**config.mk**
```make
export PLATFORM = ihp-sg13g2
export DESIGN_NAME = instr_fetch_unit
export DESIGN_NICKNAME = d
export VERILOG_FILES = /design/src/rtl/instr_fetch_unit.sv
export SDC_FILE = /design/constraint.sdc
export NUM_CORES = 1
export LEC_CHECK = 0
export BUFFER_PORTS_ARGS = -buffer_cell sg13g2_buf_2
export CORE_AREA = 30 30 116 203
export DETAILED_ROUTE_END_ITERATION = 8
export DIE_AREA = 0 0 146 233
export PLACE_DENSITY = 0.46
export SKIP_CTS_REPAIR_TIMING = 1
export SLEW_MARGIN = 30
export SYNTH_ARGS = -nofsm -noshare
export SYNTH_HDL_FRONTEND = slang
export SYNTH_SLANG_ARGS = --single-unit
```
**constraint.sdc**
```tcl
create_clock -name CLK -period 2.2 [get_ports CLK]
set_input_delay 0.22 -clock CLK [delete_from_list [all_inputs] [get_ports CLK]]
set_output_delay 0.22 -clock CLK [all_outputs]
set_load 0.03 [all_outputs]
```
**src/rtl/instr_fetch_unit.sv**
```systemverilog
// Instruction fetch front-end: drives the ROM address, assembles opcode + operand bytes,
// and presents each instruction to decode with a valid/ack handshake.
module instr_fetch_unit #(
  parameter int unsigned                    ROMAddrWidth = 8,
  parameter logic [ROMAddrWidth-1:0]        RESET_VECTOR = '0
) (
  input  logic                    CLK,
  input  logic                    RESET,
  output logic [ROMAddrWidth-1:0] ROM_ADDR,
  input  logic [7:0]              ROM_DATA,
  output logic [7:0]              OPCODE,
  output logic [7:0]              OPERAND,
  output logic [ROMAddrWidth-1:0] INSTR_PC,
  output logic                    INSTR_VALID,
  input  logic                    INSTR_ACK,
  input  logic                    ACK_LEN,
  input  logic                    JUMP_EN,
  input  logic [ROMAddrWidth-1:0] JUMP_ADDR
);

  localparam logic [ROMAddrWidth-1:0] PcStep1 = ROMAddrWidth'(1);
  localparam logic [ROMAddrWidth-1:0] PcStep2 = ROMAddrWidth'(2);

  typedef enum logic [1:0] {StIssue, StOpc, StOpr, StHold} state_e;

  state_e                  state_q;
  logic [ROMAddrWidth-1:0] pc_q;
  logic [ROMAddrWidth-1:0] rom_addr_q;
  logic [ROMAddrWidth-1:0] instr_pc_q;
  logic [7:0]              opcode_q;
  logic [7:0]              operand_q;
  logic                    valid_q;

  logic [ROMAddrWidth-1:0] pc_plus1;
  logic [ROMAddrWidth-1:0] next_pc_d;

  // Sums truncate to the address width, so PC arithmetic wraps naturally.
  always_comb begin
    pc_plus1 = pc_q + PcStep1;
    if (JUMP_EN) begin
      next_pc_d = JUMP_ADDR;
    end else if (ACK_LEN) begin
      next_pc_d = pc_q + PcStep2;
    end else begin
      next_pc_d = pc_plus1;
    end
  end

  always_ff @(posedge CLK) begin
    if (RESET) begin
      state_q    <= StIssue;
      pc_q       <= RESET_VECTOR;
      rom_addr_q <= RESET_VECTOR;
      instr_pc_q <= RESET_VECTOR;
      opcode_q   <= 8'h00;
      operand_q  <= 8'h00;
      valid_q    <= 1'b0;
    end else begin
      unique case (state_q)
        StIssue: begin
          rom_addr_q <= pc_plus1;
          state_q    <= StOpc;
        end
        StOpc: begin
          opcode_q <= ROM_DATA;
          state_q  <= StOpr;
        end
        StOpr: begin
          operand_q  <= ROM_DATA;
          instr_pc_q <= pc_q;
          valid_q    <= 1'b1;
          state_q    <= StHold;
        end
        StHold: begin
          if (INSTR_ACK) begin
            valid_q    <= 1'b0;
            pc_q       <= next_pc_d;
            rom_addr_q <= next_pc_d;
            state_q    <= StIssue;
          end
        end
        default: state_q <= StIssue;
      endcase
    end
  end

  assign ROM_ADDR    = rom_addr_q;
  assign OPCODE      = opcode_q;
  assign OPERAND     = operand_q;
  assign INSTR_PC    = instr_pc_q;
  assign INSTR_VALID = valid_q;

endmodule

```
* Yosys cells after proc, flatten, opt, wreduce, memory -nomap -nowiden
Index checks and enable logic that the tools add are counted.
** Operators by class
- Add/subtract/negate cells :: 2
- Equality and inequality tests :: 4
- Mux-type cells :: 8
- Reduce and logical (&&, ||, !) cells :: 6
** Operator list (count)
- 8-bit two-way mux :: 3
- 8-bit one-hot mux with 2 select lines :: 1
- 8-bit by 1-bit adder with 8-bit output (second input constant) :: 1
- 8-bit by 2-bit adder with 8-bit output (second input constant) :: 1
- 2-bit one-hot mux with 4 select lines :: 1
- 2-bit AND reduction :: 3
- 2-bit equality test (second input constant) :: 2
- 2-bit nonzero test :: 2
- 2-bit by 1-bit equality test with 1-bit output (second input constant) :: 1
- 2-bit zero test :: 1
- 2-bit two-way mux :: 1
- 2-bit inequality test (second input constant) :: 1
- 1-bit one-hot mux with 2 select lines :: 1
- 1-bit two-way mux :: 1
** Word-level totals
- Register bits after elaboration :: 43
- Bits of input ports :: 21
- Output and inout port bits :: 33
- Word-level logic and storage cells :: 27

* Logic depth before layout (Yosys ltp)
Gate-level depths: netlist (run 1).
- Depth after elaboration :: 5
- Depth in mapped cells :: 6
- Gate-level depth less buffers :: 5

* Worst setup path before layout (run 1)
OpenSTA, ideal clock, no wires.
- Path kind :: register to register
- From :: register pc_q[0]
- To :: register rom_addr_q[6] (netlist: ROM_ADDR[6])
- Setup time :: 0.119 ns
- Data arrival time :: 0.912 ns
- Required time :: 2.081 ns
- Setup slack :: 1.169 ns
- Cell stages (with the launch flop) :: 7
- Buffers on the path :: 1
- Clock period less this slack :: 1.031 ns
- Cells stage by stage :: dfrbpq_1 -> buf_8 -> o21ai_1 -> nor3_1 -> xnor2_1 -> a22oi_1 -> a21o_1
** Between the ends
- Cells in the longest elaborated chain, start to end :: 5
- Elaborated cells on any way between the ends :: 6
- Those cells by class :: add/sub (2); mux (4)
** Ends and longest elaborated chain
- start, declared :: line 27 : logic [ROMAddrWidth-1:0] pc_q;
- start signal, assigned :: line 77 : pc_q <= next_pc_d;
- 8-bit by 1-bit adder with 8-bit output or 8-bit by 2-bit adder with 8-bit output (tied branches) :: line 39, 43
- 8-bit two-way mux :: line 42 : end else if (ACK_LEN) begin
- 8-bit two-way mux :: line 40 : if (JUMP_EN) begin
- 8-bit two-way mux :: line 75 : if (INSTR_ACK) begin
- 8-bit one-hot mux with 2 select lines * :: line 59 : unique case (state_q)
- end signal, assigned :: line 61 : rom_addr_q <= pc_plus1;
- end signal, assigned :: line 78 : rom_addr_q <= next_pc_d;
- end, declared :: line 28 : logic [ROMAddrWidth-1:0] rom_addr_q;
Every way passes the cells marked *; elsewhere a longest branch is shown, timed or not. The select of a mux whose other input is x is not followed.
A chain may end at the register's enable or synchronous reset.

* Worst setup path in the final report (run 1)
- From :: register pc_q[1]
- To :: register rom_addr_q[6] (netlist: ROM_ADDR[6])
The elaborated chain is that of the path after synthesis.

==> results of run 1 <==
==> metal layers <==
layer	track usage	vias up	wire length (um)
Metal1	-	1142	-
Metal2	0.112	979	5570
Metal3	0.0664	49	4600
Metal4	0	0	388
Metal5	0	-	0
==> worst paths after layout <==
kind / cells after the start / startpoint / slack [ps] / to
worst max-delay path: 6 / pc_q[1] / 910 / ROM_ADDR[6]
worst min-delay path: 3 / ROM_DATA[3] / 220 / OPCODE[3]
worst max register to register: 6 / pc_q[1] / 910 / ROM_ADDR[6]
worst min register to register: 2 / ROM_ADDR[5] / 290 / ROM_ADDR[5]
==> area by class of cell <==
cell class	count	area (um^2)	share of cell area
tie cells	43	312	0.0602
inverters	7	39.9	0.00769
repair buffers	75	640	0.123
multi-input cells	207	1850	0.356
clock inverters	5	27.2	0.00525
flip-flops and latches	43	2110	0.406
clock buffers	9	212	0.0409
==> cell usage in the layout, fill, tap and decap left out <==
master     n
nand2_1   63
buf_2     53
dfrbpq_1  43
tiehi     43
a21oi_1   43
buf_1     22
o21ai_1   20
nor2_1    20
inv_1     11
buf_8      9
a22oi_1    8
xnor2_1    7
nand2b_1   6
and2_1     6
a21o_1     6
nand3_1    5
nor2b_1    4
nor3_1     4
nor4_1     3
or2_1      2
a221oi_1   2
nand4_1    2
or2_2      1
mux2_1     1
and3_1     1
inv_2      1
nand2_2    1
nand3b_1   1
nor3_2     1
==> registers in the layout, summed over array words and instances, names as in the netlist <==
name         count
ROM_ADDR         8
INSTR_PC         8
OPCODE           8
INSTR_VALID      1
OPERAND          8
state_q          2
pc_q             8
==> cell families (layout without fill, tap and decap cells) <==
group | count (synthesis) | in the layout | synth area share
other | 1 | 43 | 0.00171
AND/OR/NAND/NOR | 120 | 120 | 0.227
multiplexers | 1 | 1 | 0.00427
buffers and inverters | 24 | 96 | 0.0671
flip-flops | 43 | 43 | 0.496
XOR/XNOR | 7 | 7 | 0.0239
AO/OA/AOI/OAI | 79 | 79 | 0.180
==> critical path: stages (launching register included) <==
cell,delay (ps)
dfrbpq_1,180
buf_1,160
o21ai_1,230
nor3_1,260
xnor2_1,140
a22oi_1,80
a21o_1,120
==> where the power goes <==
group / total (W) / switching, W / internal (W)
registers: 0.00111 / 0.0000111 / 0.00110
clock network: 0.000533 / 0.000225 / 0.000308
logic: 0.000162 / 0.000110 / 0.0000518
==> per-stage QoR <==
stage                     worst slack, ps  total power [W]  cell area [um^2]   util  cells
after global placement                911          0.00128              4950  0.340    375
after detailed placement              913          0.00128              4950  0.340    375
after floorplan                      1170          0.00122              4550      -    317
final                                 913          0.00180              5190  0.357    389
after global routing                  751          0.00187              5190  0.357    389
after CTS                             900          0.00182              5190  0.357    389
==> run summary, run 1 <==
Run status -> finished, final reports clean
Initial antenna violation count -> 0
Final layout net count -> 407
Height of the die -> 233 um
Slew at the pin closest to its max-slew limit -> 370 ps
DRC errors left -> 0
Largest net degree at the start of global routing -> 9
Layout cell share with drive strength beyond 1 -> 0.170
Initial Utilization -> 0.292
Core Box Area -> 14,500 um^2
Mapped Cells -> 275
Clock transition time at the flip-flop clock pins of the worst setup and hold paths -> 30 ps
CTS H-tree depth -> 3
Worst hold path class -> primary input to register
1st-pass router iterations -> 4
ANT nets after route -> 0
GR Overflow Total -> 0
Filler instances -> 1,002
Vias in the first global route -> 2,175
Flip-flop and latch count after synthesis -> 43
Post-route minimum period -> 1290 ps
DP HPWL -> 8530 um
Ant diodes -> 0
Synth top area cells -> dfrbpq_1 (50%), nand2_1 (11%), a21oi_1 (9.2%)
CTS tree -> built
CP Data Required Time -> 2260 ps
Die area -> 34,000 um^2
Seq/Total Area, Yosys -> 0.496
Power Density -> 347 nW/um^2
Yosys warning total -> 1
WP data arrival -> 1350 ps
Final setup fails -> 0
Vias per cell -> 5.58
Initial drt markers -> 121
Unrepaired setup endpoints after global routing -> false
Via count -> 2,170
Tap Count -> 0
TNS Setup -> 0 ps
Post-synth top flop -> dfrbpq_1
CTS sink count -> 43
P_leak -> 592 nW
Row cnt -> 45
Synth Area per Inst -> 15.4 um^2
Slew Limit Headroom -> 0.853
Area leader, netlist -> dfrbpq_1
CTS Root Cell -> buf_8
Fin crit share -> 0.585
Max-slew violation count -> 0
Clock Latency Late Sink -> 180 ps
Top-count cell post-synth -> nand2_1
Max-fanout violation count -> 0
WL final -> 10,600 um
Routed length per instance -> 27.1 um
Synth top cells by count -> nand2_1 (63), a21oi_1 (43), dfrbpq_1 (43), nor2_1 (20), o21ai_1 (20)
# port buffers -> 53
Longest Clk Path Bufs -> 2
CP endpoint kind -> register
Setup crit start kind -> register
Io pins -> 54
Final Hold Viols -> 0
Max Cap Viol -> 0
Setup CP Type -> register to register
RD Place Congestion -> 0.519
Worst hold slack -> 222 ps
First-pass GRT wire length -> 15,900 um
CTS buffer count -> 9
Netlist cell types -> 29
Worst VDD drop -> 0.00168 V
Final clock skew -> 3.55 ps
Area of the mapped netlist -> 4250 um^2
Crit Path Max Fanout -> 8
Tot GR Track Use -> 0.0433
Highest clock rate -> 0.777 GHz
Die Width -> 146 um
P&R area growth vs syn -> 22.1%
Yosys top cell area share -> 0.496
Note: power is estimated with default switching activity, not from simulation.
==> inputs of run 2 (changes only) <==
- PLACE_DENSITY: 0.46 -> 0.48
- clock period: 2.2 -> 1.05 ns (I/O delays scaled with it)
==> run 2 against run 1 <==
Against the previous run:
- the run now ends with negative setup slack unresolved
- cell area rose by 7.5%
- fmax rose by 18%
- count of clock-buffer cells in the layout did not move
- global-route usage did not move
- setup slack got worse by 960 ps
- critical path depth fell by 1
- clock skew barely moved
- non-clock buffer count rose by 31
- critical endpoint is now ROM_ADDR[7]
- largest cell class unchanged
- highest routed layer is now Metal5
==> run summary, run 2 (synthesis gave the netlist of run 1 again) <==
Final setup fails -> 1 (was 0)
# port buffers -> 53 (unchanged)
Tap Count -> 0 (unchanged)
Longest Clk Path Bufs -> 2 (unchanged)
Unrepaired setup endpoints after global routing -> true (was false)
Die area -> 34,000 um^2 (unchanged)
Die Width -> 146 um (unchanged)
CTS H-tree depth -> 3 (unchanged)
Initial antenna violation count -> 0 (unchanged)
Worst VDD drop -> 0.00743 V (was 0.00168 V)
P_leak -> 571 nW (was 592 nW)
Io pins -> 54 (unchanged)
Crit Path Max Fanout -> 4 (was 8)
Power Density -> 680 nW/um^2 (was 347 nW/um^2)
Clock Latency Late Sink -> 180 ps (about the same)
Final Hold Viols -> 0 (unchanged)
CTS Root Cell -> buf_8 (unchanged)
Dpl ws -> -40.7 ps (was 913 ps)
WL final -> 10,600 um (about the same)
Setup crit start kind -> register (unchanged)
Ant diodes -> 0 (unchanged)
RD Place Congestion -> 0.523 (was 0.519)
Global-route track usage on Metal3 -> 0.0630 (was 0.0664)
Vias in the first global route -> 2,231 (was 2,175)
Initial drt markers -> 89 (was 121)
Finished Layout Cells -> 420 (was 389)
Height of the die -> 233 um (unchanged)
CP Data Required Time -> 1110 ps (was 2260 ps)
CTS sink count -> 43 (unchanged)
Max-slew violation count -> 0 (unchanged)
P&R area growth vs syn -> 31.2% (was 22.1%)
CP endpoint kind -> register (unchanged)
Row cnt -> 45 (unchanged)
Violated checks -> negative setup slack
CTS tree -> built (unchanged)
Max-fanout violation count -> 0 (unchanged)
Placed Instances -> 399 (was 375)
Setup CP Type -> register to register (unchanged)
Initial Utilization -> 0.292 (unchanged)
Core Box Area -> 14,500 um^2 (unchanged)
Clock transition time at the flip-flop clock pins of the worst setup and hold paths -> 30 ps (about the same)
Vias per cell -> 5.43 (was 5.58)
Largest net degree at the start of global routing -> 9 (unchanged)
Metal4 usage -> 0 (unchanged)
Post-route minimum period -> 1090 ps (was 1290 ps)
First-pass GRT wire length -> 15,700 um (was 15,900 um)
GR Overflow Total -> 0 (unchanged)
Via count -> 2,279 (was 2,170)
WP data arrival -> 1150 ps (was 1350 ps)
Slew at the pin closest to its max-slew limit -> 246 ps (was 370 ps)
Layout cell share with drive strength beyond 1 -> 0.245 (was 0.170)
Global route hottest layer -> Metal2 (unchanged)
1st-pass router iterations -> 4 (unchanged)
Max Cap Viol -> 0 (unchanged)
Highest clock rate -> 0.915 GHz (was 0.777 GHz)
ANT nets after route -> 0 (unchanged)
Slew Limit Headroom -> 0.902 (was 0.853)
Metal2 usage -> 0.116 (was 0.112)
Run status -> finished, violations left (was finished, final reports clean)
DRC errors left -> 0 (unchanged)
CTS buffer count -> 9 (unchanged)
Final clock skew -> 3.17 ps (was 3.55 ps)
DP HPWL -> 8770 um (was 8530 um)
Final layout net count -> 438 (was 407)
Routed length per instance -> 25.1 um (was 27.1 um)
Most frequent cells in the layout -> buf_2 (66), nand2_1 (61), tiehi (43), a21oi_1 (43), dfrbpq_1 (34) (was nand2_1 (63), buf_2 (53), dfrbpq_1 (43), tiehi (43), a21oi_1 (43))
Commonest non-fill, non-tap cell in the layout -> buf_2 (was nand2_1)
Worst hold path class -> primary input to register (unchanged)
Fin crit share -> 1.04 (was 0.585)
PnR worst setup slack -> -43.3 ps (was 913 ps)
Tot GR Track Use -> 0.0433 (unchanged)
run 2: changes by cell type in the layout (fill, tap and decap cells not counted), moves of 3 or more:
cell / previous run / this run
dfrbpq_1: 43 / 34
nor2_1: 20 / 17
buf_8: 9 / 13
dfrbpq_2: 0 / 9
buf_4: 0 / 4
nor2_2: 0 / 3
buf_1: 22 / 32
buf_2: 53 / 66
run 2: final timing paths:
| kind | startpoint | end | slack, ps | depth (start not counted) |
|---|---|---|---|---|
| setup / recovery | pc_q[5] | ROM_ADDR[7] | -40 | 5 |
| hold / removal | RESET | state_q[0] | 90 | 2 |
| setup reg to reg | pc_q[5] | ROM_ADDR[7] | -40 | 5 |
| hold reg to reg | ROM_ADDR[3] | ROM_ADDR[3] | 290 | 2 |
run 2: per-stage QoR:
stage	cell area, um^2	setup TNS (ps)	power (W)	hold WS (ps)	utilization
after CTS	5440	-152	0.00383	77.1	0.374
after detailed placement	5200	-60.8	0.00271	276	0.358
after global routing	5570	-565	0.00393	94.6	0.384
after floorplan	4550	0	0.00256	211	-
final	5570	-43.3	0.00379	92.2	0.384
after global placement	5200	-45.7	0.00271	273	0.358
run 2: layout make-up:
type / count / area, um^2
multi-input cells: 207 / 1880
clock inverters: 5 / 27.2
repair buffers: 106 / 983
inverters: 7 / 39.9
tie cells: 43 / 312
flip-flops and latches: 43 / 2120
fillers: 1008 / 8960
clock buffers: 9 / 212
run 2: layer usage:
layer,up-vias,part of all wire,wire length [um]
Metal1,1215,-,-
Metal2,997,0.56,5880
Metal3,62,0.41,4280
Metal4,5,0.035,373
Metal5,-,0.0016,17
run 2: where the power goes:
| part | switching (W) | internal, W |
|---|---|---|
| Combinational | 0.000232 | 0.000140 |
| Clock | 0.000445 | 0.000644 |
| Sequential | 0.0000241 | 0.00230 |
run 2: critical path, stage by stage, from the launching register on:
cell and delay [ps]:
dfrbpq_2 190, nand4_1 200, nor3_2 160, xnor2_1 90, a221oi_1 220, a21o_1 120
